<file path="src/rtl/serial_sub_4bit_pkg.sv">
// Shared definitions for the bit-serial arithmetic blocks: FSM encodings and default width.
package serial_sub_4bit_pkg;

  localparam int DEFAULT_WIDTH = 4;

  typedef enum logic [1:0] {
    ST_IDLE = 2'd0,
    ST_RUN  = 2'd1,
    ST_DONE = 2'd2
  } state_e;

endpackage

</file>
<file path="src/rtl/serial_sub_4bit_full_subtractor.sv">
// One-bit full subtractor: d = a - b - bin, bout set when the bit needs to borrow.
module full_subtractor (
  input  logic a,
  input  logic b,
  input  logic bin,
  output logic d,
  output logic bout
);

  assign d    = a ^ b ^ bin;
  assign bout = (~a & b) | (~(a ^ b) & bin);

endmodule

</file>
<file path="src/rtl/serial_sub_4bit.sv">
// Bit-serial unsigned subtractor: A - B computed LSB first, one bit per clock,
// with a start/busy/done handshake and a registered borrow chain.
module serial_sub_4bit
  import serial_sub_4bit_pkg::*;
#(
  parameter int WIDTH = DEFAULT_WIDTH
) (
  input  logic             clk,
  input  logic             rst_n,
  input  logic             start,
  input  logic [WIDTH-1:0] A,
  input  logic [WIDTH-1:0] B,
  output logic             busy,
  output logic             done,
  output logic [WIDTH-1:0] diff,
  output logic             borrow,
  output logic [WIDTH:0]   ans,
  output logic [1:0]       dbg_state_o
);

  localparam int CNT_W = $clog2(WIDTH) + 1;

  // Handshake: start is accepted only in IDLE or DONE; busy is high while bits
  // are processed; done is a one-cycle pulse marking diff/borrow/ans valid.
  state_e             state_q;
  logic [WIDTH-1:0]   a_sh_q;
  logic [WIDTH-1:0]   b_sh_q;
  logic [WIDTH-1:0]   diff_sh_q;
  logic [CNT_W-1:0]   cnt_q;
  logic               bq_q;
  logic               borrow_q;
  logic               busy_q;
  logic               done_q;

  logic               bit_d;
  logic               bout_d;

  full_subtractor u_fs (
    .a    (a_sh_q[0]),
    .b    (b_sh_q[0]),
    .bin  (bq_q),
    .d    (bit_d),
    .bout (bout_d)
  );

  always_ff @(posedge clk) begin
    if (!rst_n) begin
      state_q   <= ST_IDLE;
      a_sh_q    <= '0;
      b_sh_q    <= '0;
      diff_sh_q <= '0;
      cnt_q     <= '0;
      bq_q      <= 1'b0;
      borrow_q  <= 1'b0;
      busy_q    <= 1'b0;
      done_q    <= 1'b0;
    end else begin
      case (state_q)
        ST_IDLE, ST_DONE: begin
          done_q <= 1'b0;
          if (start) begin
            a_sh_q  <= A;
            b_sh_q  <= B;
            bq_q    <= 1'b0;
            cnt_q   <= '0;
            busy_q  <= 1'b1;
            state_q <= ST_RUN;
          end else begin
            state_q <= ST_IDLE;
          end
        end
        ST_RUN: begin
          // Each difference bit enters at the MSB so the first bit lands in bit 0.
          diff_sh_q <= {bit_d, diff_sh_q[WIDTH-1:1]};
          a_sh_q    <= a_sh_q >> 1;
          b_sh_q    <= b_sh_q >> 1;
          bq_q      <= bout_d;
          cnt_q     <= cnt_q + CNT_W'(1);
          if (cnt_q == CNT_W'(WIDTH - 1)) begin
            borrow_q <= bout_d;
            busy_q   <= 1'b0;
            done_q   <= 1'b1;
            state_q  <= ST_DONE;
          end
        end
        default: begin
          busy_q  <= 1'b0;
          done_q  <= 1'b0;
          state_q <= ST_IDLE;
        end
      endcase
    end
  end

  assign busy        = busy_q;
  assign done        = done_q;
  assign diff        = diff_sh_q;
  assign borrow      = borrow_q;
  assign ans         = {borrow_q, diff_sh_q};
  assign dbg_state_o = state_q;

endmodule

</file>
<file path="config.mk">
export PLATFORM = asap7
export DESIGN_NAME = serial_sub_4bit
export DESIGN_NICKNAME = d
export VERILOG_FILES = /design/src/rtl/serial_sub_4bit_pkg.sv /design/src/rtl/serial_sub_4bit_full_subtractor.sv /design/src/rtl/serial_sub_4bit.sv
export SDC_FILE = /design/constraint.sdc
export NUM_CORES = 1
export LEC_CHECK = 0
export BUFFER_PORTS_ARGS = -buffer_cell BUFx2_ASAP7_75t_R
export CELL_PAD_IN_SITES_DETAIL_PLACEMENT = 1
export CELL_PAD_IN_SITES_GLOBAL_PLACEMENT = 2
export CORE_MARGIN = 1.2
export CORE_UTILIZATION = 34
export CORNER = TC
export DETAILED_ROUTE_END_ITERATION = 6
export HOLD_SLACK_MARGIN = 15.0
export PLACE_DENSITY_LB_ADDON = 0.1
export SLEW_MARGIN = 10
export SYNTH_ARGS = -nofsm -noshare
export SYNTH_HDL_FRONTEND = slang
export SYNTH_SLANG_ARGS = --single-unit
</file>
<file path="constraint.sdc">
# times in ps, capacitances in fF
create_clock -name clk -period 248 [get_ports clk]
set_clock_uncertainty 20 [all_clocks]
set_input_delay 37.2 -clock clk [delete_from_list [all_inputs] [get_ports clk]]
set_output_delay 37.2 -clock clk [all_outputs]
set_load 2 [all_outputs]
</file>
* Word-level counts from Yosys, hierarchy flattened
Index checks and enable logic that the tools add are counted.
** Operators by class
- Add/sub/neg operators :: 1
- Equal/unequal tests :: 5
- Multiplexer cells :: 14
- Bitwise gates (word level) :: 7
- Reductions and logical operators :: 7
** Operators with widths (number)
- one-hot mux 4 bit (2 select lines) :: 2
- two-way mux 4 bit :: 2
- AND reduction 2 bit :: 4
- one-hot mux 3 bit (2 select lines) :: 1
- two-way mux 1 bit :: 4
- inequality test 2 bit, second input constant :: 2
- one-hot mux 1 bit (2 select lines) :: 2
- one-hot mux 2 bit (2 select lines) :: 1
- adder 3 x 1 -> 3 bit, second input constant :: 1
- == test 3 x 2 -> 1 bit, second input constant :: 1
- two-way mux 3 bit :: 1
- AND 1 bit :: 2
- == test 2 x 1 -> 1 bit, second input constant :: 1
- == test 2 bit, second input constant :: 1
- logical NOT 2 bit :: 1
- two-way mux 2 bit :: 1
- NOT 1 bit :: 2
- nonzero test 2 bit :: 1
- OR reduction 2 bit :: 1
- XOR 1 bit :: 2
- OR 1 bit :: 1
** Storage, ports and cells
- Register bits after elaboration :: 21
- Bits of input ports :: 11
- Output and inout bits :: 14
- Logic and storage cells :: 43

* Logic depth before layout (Yosys ltp)
Gate-level depths: netlist (run 1).
- Depth in word-level cells :: 5
- Gate-level depth with buffers :: 5
- Depth with buffers taken out :: 5

* Modules after synthesis
A second synthesis (run 1) with hierarchy kept.
** Second synthesis, totals
- Cell total of the unflattened synthesis :: 118
- Area, all modules :: 15.309 µm²
** By module, submodules not included
- serial_sub_4bit :: times used 1, cells each 115, area an instance 14.959 µm², seq. area each 6.124 µm²
- full_subtractor :: times used 1, cells each 3, area an instance 0.350 µm², seq. area each 0.000 µm²

* Least setup slack after synthesis (run 1)
OpenSTA, ideal clock, no wires.
- Kind :: reg2reg
- Start :: reg b_sh_q[0]
- End :: reg borrow_q (netlist: borrow)
- Library setup time :: 6.8 ps
- Data arrival time :: 180.4 ps
- Data required time :: 221.2 ps
- Setup slack :: 40.9 ps
- Stages on the path, launching flop included :: 6
- Buffers on the path :: 0
- Clock period less this slack :: 207.1 ps
- Path through :: DFFHQNx1 > INVx1 > FAx1 > INVx2 > OR5x1 > OA211x2
** On the way
- Cells in the longest elaborated chain, start to end :: 4
- Elaborated cells on any way between the ends :: 5
- Those cells by class :: bitwise (5)
** Ends and longest elaborated chain
- start: declaration :: RTL line serial_sub_4bit.sv:27 : logic [WIDTH-1:0] b_sh_q;
- start signal: assignment :: RTL line serial_sub_4bit.sv:76 : b_sh_q <= b_sh_q >> 1;
- XOR 1 bit :: RTL line serial_sub_4bit_full_subtractor.sv:11 : assign bout = (~a & b) | (~(a ^ b) & bin);
- NOT 1 bit :: RTL line serial_sub_4bit_full_subtractor.sv:11
- AND 1 bit :: RTL line serial_sub_4bit_full_subtractor.sv:11
- OR 1 bit * :: RTL line serial_sub_4bit_full_subtractor.sv:11
- end signal: assignment :: RTL line serial_sub_4bit.sv:80 : borrow_q <= bout_d;
- end: declaration :: RTL line serial_sub_4bit.sv:31 : logic borrow_q;
Every way passes the cells marked *; elsewhere a longest branch is shown, timed or not.
A chain may end at the register's enable or synchronous reset.

* Worst setup path in the final report (run 1)
- Start :: reg state_q[0] (netlist: dbg_state_o[0])
- End :: out dbg_state_o[0]
** RTL lines
- start: declaration :: RTL line serial_sub_4bit.sv:25 : state_e state_q;
- start signal: assignment :: RTL line serial_sub_4bit.sv:48 : state_q <= ST_IDLE;
- start signal: assignment :: RTL line serial_sub_4bit.sv:67 : state_q <= ST_RUN;
- start signal: assignment :: RTL line serial_sub_4bit.sv:69 : state_q <= ST_IDLE;
- end: declaration :: RTL line serial_sub_4bit.sv:18 : output logic [1:0] dbg_state_o
No word-level cell between the ends.

==> impl_metrics.json, run 1 <==
{
  "dpl_cell_area_um2": 16.9,
  "synth_fa_ha_area_share_pct": 1.39,
  "ys_ff_latch": 21,
  "syn-num-nets": 128,
  "coreArea_um2": 40.2,
  "synth_area_um2": 14.6,
  "dr.pass1.iters": 3,
  "critPathMaxStageDelay_ps": 69,
  "cts_setup_buffers": 0,
  "critPathBufInv": 2,
  "synth_comb_area_leader": "compound AO/OA/AOI/OAI gates",
  "clkTransAtPathRegs_ps": 37,
  "cp_cell_sequence": "INVx2 -> BUFx2",
  "rr_endpoint": "a_sh_q[1]$_SDFFE_PN0P_",
  "numCtsBuffers": 3,
  "fin_tns_setup_ps": 0,
  "max_freq_mhz": 4210,
  "synth-main-ff-cell": "DFFHQNx1",
  "via_count": 1155,
  "syn_avg_cell_area_um2": 0.126,
  "route.m3.wl_um": 161,
  "grt_overflow": 0,
  "maxCapViolCount": 0,
  "cp_num_cells": 2,
  "power_uw": 204,
  "io_pins": 25,
  "r2r_slack_ps": 11,
  "wirelength_um": 320,
  "drv_slew": 0,
  "outcome": "finished clean",
  "fin_crit_ps": 238,
  "hold_path_end": "done$_SDFFE_PN0P_",
  "clkSinkCount": 21,
  "cts_resized": 0,
  "ctsLongestPathBuffers": 2,
  "setup_viol_count_final": 0,
  "multi_input_area_um2": 6.52,
  "m2Wirelength_um": 126,
  "drive_gt1_share_pct": 58.2,
  "worstPathRequired_ps": 191,
  "via_per_inst": 5.80,
  "final_area_um2": 18.7,
  "dpl.hpwl_um": 215,
  "yosys_warnings": 1,
  "dp.cells": 175,
  "fill_cells": 290,
  "crit_family": "flip-flops",
  "relSlewSlack_pct": 76.9,
  "cts_max_level": 1,
  "cp_max_fo": 13,
  "hold_violations": 0,
  "area_growth_pct": 27.5,
  "yosysSeqAreaShare_pct": 41.8,
  "route.m4.wl_um": 24,
  "grt_pass1_wl_um": 523,
  "finalCritPeriodShare_pct": 95.9,
  "groute.usage.overall_pct": 5.15,
  "cpMaxStageDelayCell": "DFFHQNx1",
  "crit_type": "register to output port",
  "drt_iter0_markers": 16,
  "cp-end-kind": "output port",
  "grt_max_degree": 23,
  "start_util_pct": 36.4,
  "start_kind": "register",
  "grt_pass1_vias": 1207,
  "ff_latch_area_um2": 6.12,
  "hp-start": "rst_n",
  "ant_nets": 0,
  "power_density_nw_per_um2": 10900,
  "cp.arrival_ps": 181,
  "die_w_um": 8.96,
  "min_path_cells": 3,
  "leakagePower_nw": 16.9,
  "synth_compound_area_share_pct": 30.4,
  "netlist_instances": 116,
  "worst_pin_slew_ps": 73.8,
  "peakVddDrop_uv": 2600,
  "final_cell_count_no_fill": 199,
  "root_buffer": "BUFx2",
  "fp.dieH_um": 8.96,
  "final_nets": 166,
  "wire_per_inst_um": 1.61,
  "rsz0062_at_grt": "no",
  "hold_class": "primary input to register",
  "port_buffers": 24,
  "gp_congestion": 0.473,
  "reg2regPathDepth": 5,
  "drc": 0,
  "timing.rr.start": "dbg_state_o[0]$_SDFFE_PN0P_",
  "die_area_um2": 80.3,
  "core.rowCount": 23,
  "yosys.area_share.simple_pct": 12.7,
  "async_flop_share_pct": 0,
  "cts_tree": "built",
  "num_antenna_cells": 0,
  "synthXorXnorAreaFrac_pct": 0,
  "insertion_delay_ps": 48,
  "yosysUniqueCellTypes": 20
}
## cells by family (layout without fill, tap and decap cells)
group                      Yosys count  count (layout)
buffers and inverters               35              72
AOI/OAI and AO/OA                   39              39
and+or+nand+nor                     20              20
DFF                                 21              21
adders and majority gates            1               1
## layer usage
layer	vias up	global-route usage (%)	part of all wire, %
M4	11	1.88	7.5
M3	52	10.8	50
M1	472	-	-
M6	0	0	0
M2	620	10.5	39
M7	-	0	0
M5	0	1.74	2.5
## layout by cell type, fill, tap and decap left out
cell / instances
AND3x1: 5
AO31x2: 1
BUFx3: 2
AO32x1: 7
NAND2x1: 1
DFFHQNx1: 21
INVx2: 3
FAx1: 1
AND2x4: 1
OA211x2: 17
OR3x1: 5
AND2x2: 3
NOR2x1: 1
OR2x2: 1
OR5x1: 1
BUFx2: 48
INVx1: 19
AO21x1: 1
AND4x1: 2
OA21x2: 13
## worst register-to-register path: stages, from the launching register on
cell,delay [ps]
DFFHQNx1,70
BUFx3,42
AND2x4,30
AO32x1,26
OA21x2,23
BUFx2,18
## stage by stage
stage	setup slack, ps	hold slack [ps]	utilization (%)
after floorplan	40.9	24.2	-
after global placement	31.3	58.3	42.0
after detailed placement	31.2	58.8	42.0
after CTS	8.84	26.0	46.4
after global routing	3.62	26.6	46.4
final	10.2	25.2	46.4
## layout make-up
type,instances,share of cell area [%]
Clock buffer,4,1.56
Tap cell,46,7.19
Multi-Input combinational cell,60,34.9
Timing Repair Buffer,46,18.1
Inverter,22,5.39
Sequential cell,21,32.8
## power breakdown
part	total, mW	internal [mW]	switching (mW)
logic	0.0462	0.0247	0.0215
registers	0.110	0.107	0.00256
clock network	0.0482	0.0165	0.0317
total	0.204	0.148	0.0558
## worst max path at each step
| stage | start | to | slack (ps) |
|---|---|---|---|
| 3_3_place_gp | dbg_state_o[0]$_SDFFE_PN0P_ | b_sh_q[1]$_SDFFE_PN0P_ | 31 |
| 5_1_grt | dbg_state_o[0]$_SDFFE_PN0P_ | dbg_state_o[0] | 4 |
| 2_1_floorplan | b_sh_q[0]$_SDFFE_PN0P_ | borrow$_SDFFE_PN0P_ | 41 |
| 3_5_place_dp | dbg_state_o[0]$_SDFFE_PN0P_ | a_sh_q[2]$_SDFFE_PN0P_ | 31 |
| 4_1_cts | dbg_state_o[1]$_SDFFE_PN0P_ | dbg_state_o[1] | 9 |
| 6_report | dbg_state_o[0]$_SDFFE_PN0P_ | dbg_state_o[0] | 10 |
## what timing repair did
action | 4_1_cts | 5_1_grt
setup endpoints to repair | 0 | 0
hold buffers | 20 | 0
hold endpoints to repair | 14 | 0
## state kept, by name (all words and copies together), names as in the netlist, 2 cells and up
| register | flops |
|---|---|
| a_sh_q | 4 |
| dbg_state_o | 2 |
| diff | 4 |
| cnt_q | 3 |
| b_sh_q | 4 |
## cell usage after synthesis (2+ instances only)
| library cell | count | area [um2] |
|---|---|---|
| DFFHQNx1 | 21 | 6.12 |
| BUFx3 | 3 | 0.262 |
| BUFx2 | 10 | 0.729 |
| INVx1 | 19 | 0.831 |
| AND2x2 | 3 | 0.262 |
| OA211x2 | 17 | 1.98 |
| OA21x2 | 13 | 1.33 |
| AO32x1 | 7 | 0.816 |
| AND3x1 | 5 | 0.437 |
| AND4x1 | 2 | 0.204 |
| INVx2 | 3 | 0.175 |
| OR3x1 | 5 | 0.437 |
(Power assumes the default switching activity.)
==> run 2, diff against run 1 <==
--- a/config.mk
+++ b/config.mk
@@ -9,7 +9,7 @@
 export CELL_PAD_IN_SITES_DETAIL_PLACEMENT = 1
 export CELL_PAD_IN_SITES_GLOBAL_PLACEMENT = 2
 export CORE_MARGIN = 1.2
-export CORE_UTILIZATION = 34
+export CORE_UTILIZATION = 36
 export CORNER = TC
 export DETAILED_ROUTE_END_ITERATION = 6
 export HOLD_SLACK_MARGIN = 15.0
==> constraint.sdc (replaced) <==
# times in ps, capacitances in fF
create_clock -name clk -period 300 [get_ports clk]
set_clock_uncertainty 20 [all_clocks]
set_input_delay 45 -clock clk [delete_from_list [all_inputs] [get_ports clk]]
set_output_delay 45 -clock clk [all_outputs]
set_load 2 [all_outputs]
==> run 2 against run 1 <==
Effect of this change:
- flip-flop and latch count is the same
- clock power grew 5.6%
- largest cell class unchanged
- via count shrank 2.9%
==> impl_metrics.json, run 2 (synthesis gave the netlist of run 1 again) <==
{
  "outcome": "finished clean",
  "port_buffers": 24,
  "numCtsBuffers": 3,
  "cp.arrival_ps": 188,
  "grt_pass1_vias": 1185,
  "peakVddDrop_uv": 2480,
  "multi_input_area_um2": 6.52,
  "cts_setup_buffers": 0,
  "critPathMaxStageDelay_ps": 72,
  "seq_power_share_pct": 51.2,
  "fp.dieH_um": 8.78,
  "fin_tns_setup_ps": 0,
  "cp-end-kind": "output port",
  "crit_type": "register to output port",
  "setup_viol_count_final": 0,
  "relSlewSlack_pct": 75.0,
  "final_nets": 155,
  "max_freq_mhz": 3950,
  "grt_pass1_wl_um": 527,
  "via_count": 1122,
  "clkTransAtPathRegs_ps": 38,
  "crit_family": "flip-flops",
  "drv_slew": 0,
  "dpl_cell_area_um2": 17.0,
  "switchingPower_uw": 45.9,
  "groute.usage.overall_pct": 5.33,
  "timing.rr.start": "b_sh_q[0]$_SDFFE_PN0P_",
  "cts_resized": 0,
  "worstPathRequired_ps": 235,
  "drive_gt1_share_pct": 54.9,
  "root_buffer": "BUFx2",
  "drc": 0,
  "ant_nets": 0,
  "wire_per_inst_um": 1.69,
  "finalCritPeriodShare_pct": 84.4,
  "setup_ws_ps": 46.7,
  "cts_tree": "built",
  "drt_iter0_markers": 29,
  "ff_latch_area_um2": 6.12,
  "io_pins": 25,
  "start_util_pct": 37.3,
  "critPathBufInv": 2,
  "netSwitchingFraction_pct": 25.9,
  "hp-start": "rst_n",
  "cp_cell_sequence": "INVx2 -> BUFx2",
  "grt_max_degree": 23,
  "power_frac_clock_pct": 28.7,
  "core.rowCount": 23,
  "layout_commonest_cell": "BUFx2",
  "die_w_um": 8.78,
  "power_density_nw_per_um2": 9840,
  "fin_crit_ps": 253,
  "p_comb_share_pct": 20.1,
  "gp_congestion": 0.472,
  "final_area_um2": 18.0,
  "num_antenna_cells": 0,
  "hold_class": "primary input to register",
  "grt_overflow": 0,
  "die_area_um2": 77.0,
  "clkSinkCount": 21,
  "coreArea_um2": 39.2,
  "dpl.hpwl_um": 220,
  "final_cell_mix": "BUFx2, DFFHQNx1, INVx1",
  "power_uw": 177,
  "maxCapViolCount": 0,
  "wirelength_um": 318,
  "rsz0062_at_grt": "no",
  "post-route-util_pct": 45.9,
  "ctsLongestPathBuffers": 2,
  "cpMaxStageDelayCell": "DFFHQNx1",
  "start_kind": "register",
  "insertion_delay_ps": 47,
  "startpoint": "dbg_state_o[0]$_SDFFE_PN0P_",
  "worst_pin_slew_ps": 80.0,
  "via_per_inst": 5.97,
  "dr.pass1.iters": 2,
  "leakagePower_nw": 16.1,
  "p_int_uw": 131,
  "hold_violations": 0,
  "cts_max_level": 1,
  "fill_cells": 275,
  "area_growth_pct": 23.0,
  "post-place-ws_ps": 86.8,
  "cp_max_fo": 13
}
## run 2: cell count changes in the layout (fill, tap and decap cells not counted), sizes merged
cell and delta:
BUF -11
## run 2: routing by layer
metal  track usage [%]  routed length (um)  vias to the layer above
M1                   -                   -                      450
M2                11.9                 137                      601
M3                10.4                 149                       51
M4                1.55                  18                       20
M5                2.06                  13                        0
M6                   0                   0                        0
M7                   0                   0                        -
## run 2: per-stage QoR
step	hold WS, ps	instances
4_1_cts	15.9	188
2_1_floorplan	32.0	116
5_1_grt	15.5	188
3_5_place_dp	58.6	176
6_report	16.4	188
3_3_place_gp	57.9	176
## run 2: cell type report
cell class                 instances  share of cell area, %
clock buffer                       4                   2.35
inverter                          22                   5.59
multi-input combinational         60                   36.2
sequential                        21                   34.0
tap                               46                   7.45
timing repair buffer              35                   14.4
## run 2: timing repair
item / CTS / global route
hold buffers: 8 / 0
hold endpoints to repair: 8 / 0
endpoints found under the setup margin: 0 / 0
## run 2: worst paths after layout
kind | slack (ps) | cells past startpoint | endpoint
max reg2reg | 84 | 5 | borrow$_SDFFE_PN0P_
min reg2reg | 58 | 2 | diff[0]$_SDFFE_PN0P_
max | 47 | 2 | dbg_state_o[0]
min | 16 | 2 | done$_SDFFE_PN0P_
## run 2: power by group through the flow
stage | sequential [mW] | combinational, mW | clock, mW
global route | 0.0910 | 0.0377 | 0.0544
floorplan | 0.0942 | 0.0272 | 0
CTS | 0.0907 | 0.0359 | 0.0522
global placement | 0.0944 | 0.0337 | 0
detailed placement | 0.0944 | 0.0339 | 0
finish | 0.0907 | 0.0356 | 0.0509
==> run 3, diff against run 2 <==
--- a/config.mk
+++ b/config.mk
@@ -9,7 +9,7 @@
 export CELL_PAD_IN_SITES_DETAIL_PLACEMENT = 1
 export CELL_PAD_IN_SITES_GLOBAL_PLACEMENT = 2
 export CORE_MARGIN = 1.2
-export CORE_UTILIZATION = 36
+export CORE_UTILIZATION = 34
 export CORNER = TC
 export DETAILED_ROUTE_END_ITERATION = 6
 export HOLD_SLACK_MARGIN = 15.0
==> constraint.sdc (replaced) <==
# times in ps, capacitances in fF
create_clock -name clk -period 238 [get_ports clk]
set_clock_uncertainty 20 [all_clocks]
set_input_delay 35.7 -clock clk [delete_from_list [all_inputs] [get_ports clk]]
set_output_delay 35.7 -clock clk [all_outputs]
set_load 2 [all_outputs]
==> run 3 against run 2 <==
Effect of this change:
- highest routed layer unchanged
- sequential power grew 26%
- non-clock buffer count grew 6
- clock power grew 26%
- hold slack gained 2.7 ps
- core utilization grew 0.63 points
- critical endpoint is now a_sh_q[3]$_SDFFE_PN0P_
- first-iteration DRC count grew 6.9%
- via count grew 2.1%
- combinational power grew 37%
- global-route usage is essentially flat
- total power grew 28%
==> impl_metrics.json, run 3 (synthesis gave the netlist of run 1 again) <==
{
  "cp_cell_sequence": "BUFx3 -> BUFx12f -> AND3x1 -> BUFx2 -> OA21x2 -> BUFx2",
  "peakVddDrop_uv": 3190,
  "groute.usage.overall_pct": 5.31,
  "layout_commonest_cell": "BUFx2",
  "r2r_slack_ps": 6,
  "num_antenna_cells": 0,
  "fin_crit_ps": 232,
  "gp_congestion": 0.469,
  "start_kind": "register",
  "grt_max_degree": 23,
  "clkTransAtPathRegs_ps": 38,
  "rsz0062_at_grt": "yes",
  "fill_cells": 280,
  "coreArea_um2": 40.2,
  "setup_ws_ps": 6.25,
  "post-route-util_pct": 46.5,
  "wirelength_um": 325,
  "cp-end-kind": "register",
  "die_area_um2": 80.3,
  "drc": 0,
  "root_buffer": "BUFx2",
  "finalCritPeriodShare_pct": 97.4,
  "grt_pass1_wl_um": 532,
  "port_buffers": 24,
  "leakagePower_nw": 17.2,
  "max_freq_mhz": 4320,
  "post-place-ws_ps": 24.8,
  "crit_top_cell": "BUFx2",
  "hold_violations": 0,
  "via_count": 1146,
  "relSlewSlack_pct": 76.5,
  "dpl.hpwl_um": 218,
  "crit_type": "register to register",
  "fp.dieH_um": 8.96,
  "hold_class": "primary input to register",
  "final_cell_count_no_fill": 194,
  "worstPathRequired_ps": 256,
  "drv_slew": 0,
  "outcome": "finished clean",
  "wire_per_inst_um": 1.68,
  "cts_tree": "built",
  "maxCapViolCount": 0,
  "grt_pass1_vias": 1149,
  "final_nets": 161,
  "ctsLongestPathBuffers": 2,
  "critPathMaxStageDelay_ps": 68,
  "drive_gt1_share_pct": 57.4,
  "worst_pin_slew_ps": 75.3,
  "grt_overflow": 0,
  "power_density_nw_per_um2": 12100,
  "dp.cells": 175,
  "fin_hold_ws_ps": 19.1,
  "cp.arrival_ps": 250,
  "power_uw": 227,
  "cpMaxStageDelayCell": "DFFHQNx1",
  "ant_nets": 0,
  "drt_iter0_markers": 31,
  "numCtsBuffers": 3,
  "die_w_um": 8.96,
  "cts_max_level": 1,
  "clkSinkCount": 21,
  "insertion_delay_ps": 47,
  "dr.pass1.iters": 2,
  "start_util_pct": 36.4,
  "io_pins": 25,
  "setup_viol_count_final": 0,
  "via_per_inst": 5.91,
  "cp_max_fo": 20,
  "final_cell_mix": "BUFx2, DFFHQNx1, INVx1",
  "core.rowCount": 23,
  "area_growth_pct": 27.9
}
-- run 3: cell count changes in the layout (fill, tap and decap cells not counted) --
cell	change
INVx3	+2
NAND2x2	+1
BUFx2	+5
NAND2x1	-1
BUFx12f	+1
INVx2	-2
-- run 3: final timing paths --
path,cells past startpoint,from,to
max reg2reg,6,dbg_state_o[0]$_SDFFE_PN0P_,a_sh_q[3]$_SDFFE_PN0P_
min,4,B[2],b_sh_q[2]$_SDFFE_PN0P_
max,6,dbg_state_o[0]$_SDFFE_PN0P_,a_sh_q[3]$_SDFFE_PN0P_
min reg2reg,3,done$_SDFFE_PN0P_,done$_SDFFE_PN0P_
-- run 3: final cells by class --
class	count	area, um2	share of cell area (%)
Clock buffer	4	0.423	2.26
Multi-Input combinational cell	60	6.58	35.1
Timing Repair Buffer	41	3.22	17.2
Inverter	22	1.04	5.53
Sequential cell	21	6.12	32.7
Tap cell	46	1.34	7.17
-- run 3: worst max-delay path: cells and delay by family (launching register included) --
kind                   cells  cell delay, ps
and+or+nand+nor            1              25
AOI/OAI and AO/OA          1              20
DFF                        1              68
buffers and inverters      4              88
-- run 3: power by group --
part           internal (mW)  switching [mW]  total [mW]
registers              0.112         0.00260       0.114
logic                 0.0259          0.0227      0.0486
clock network         0.0306          0.0332      0.0639
total                  0.168          0.0585       0.227
-- run 3: per-layer routing --
layer  GRT usage [%]  vias to the layer above  share of wire, %  wire length, um
M5              2.44                        0               4.9               16
M1                 -                      462                 -                -
M2              11.5                      613                41              133
M7                 0                        -                 0                0
M4              1.82                       14               7.7               25
M6                 0                        0                 0                0
M3              10.2                       57                46              150
-- run 3: timing repair --
action                     in CTS  in global routing
hold endpoints to repair       15                  0
hold buffers                   13                  0
cloned                          0                  0
resized for setup               0                  4
pin swaps                       0                  0
setup buffers                   1                  1
setup endpoints to repair       1                  3
-- run 3: metrics by stage --
stage	cell area (um2)	TNS, ps
CTS	18.4	0
global route	18.7	-0.130
floorplan	14.6	0
detailed placement	17.0	0
global placement	17.0	0
finish	18.7	0
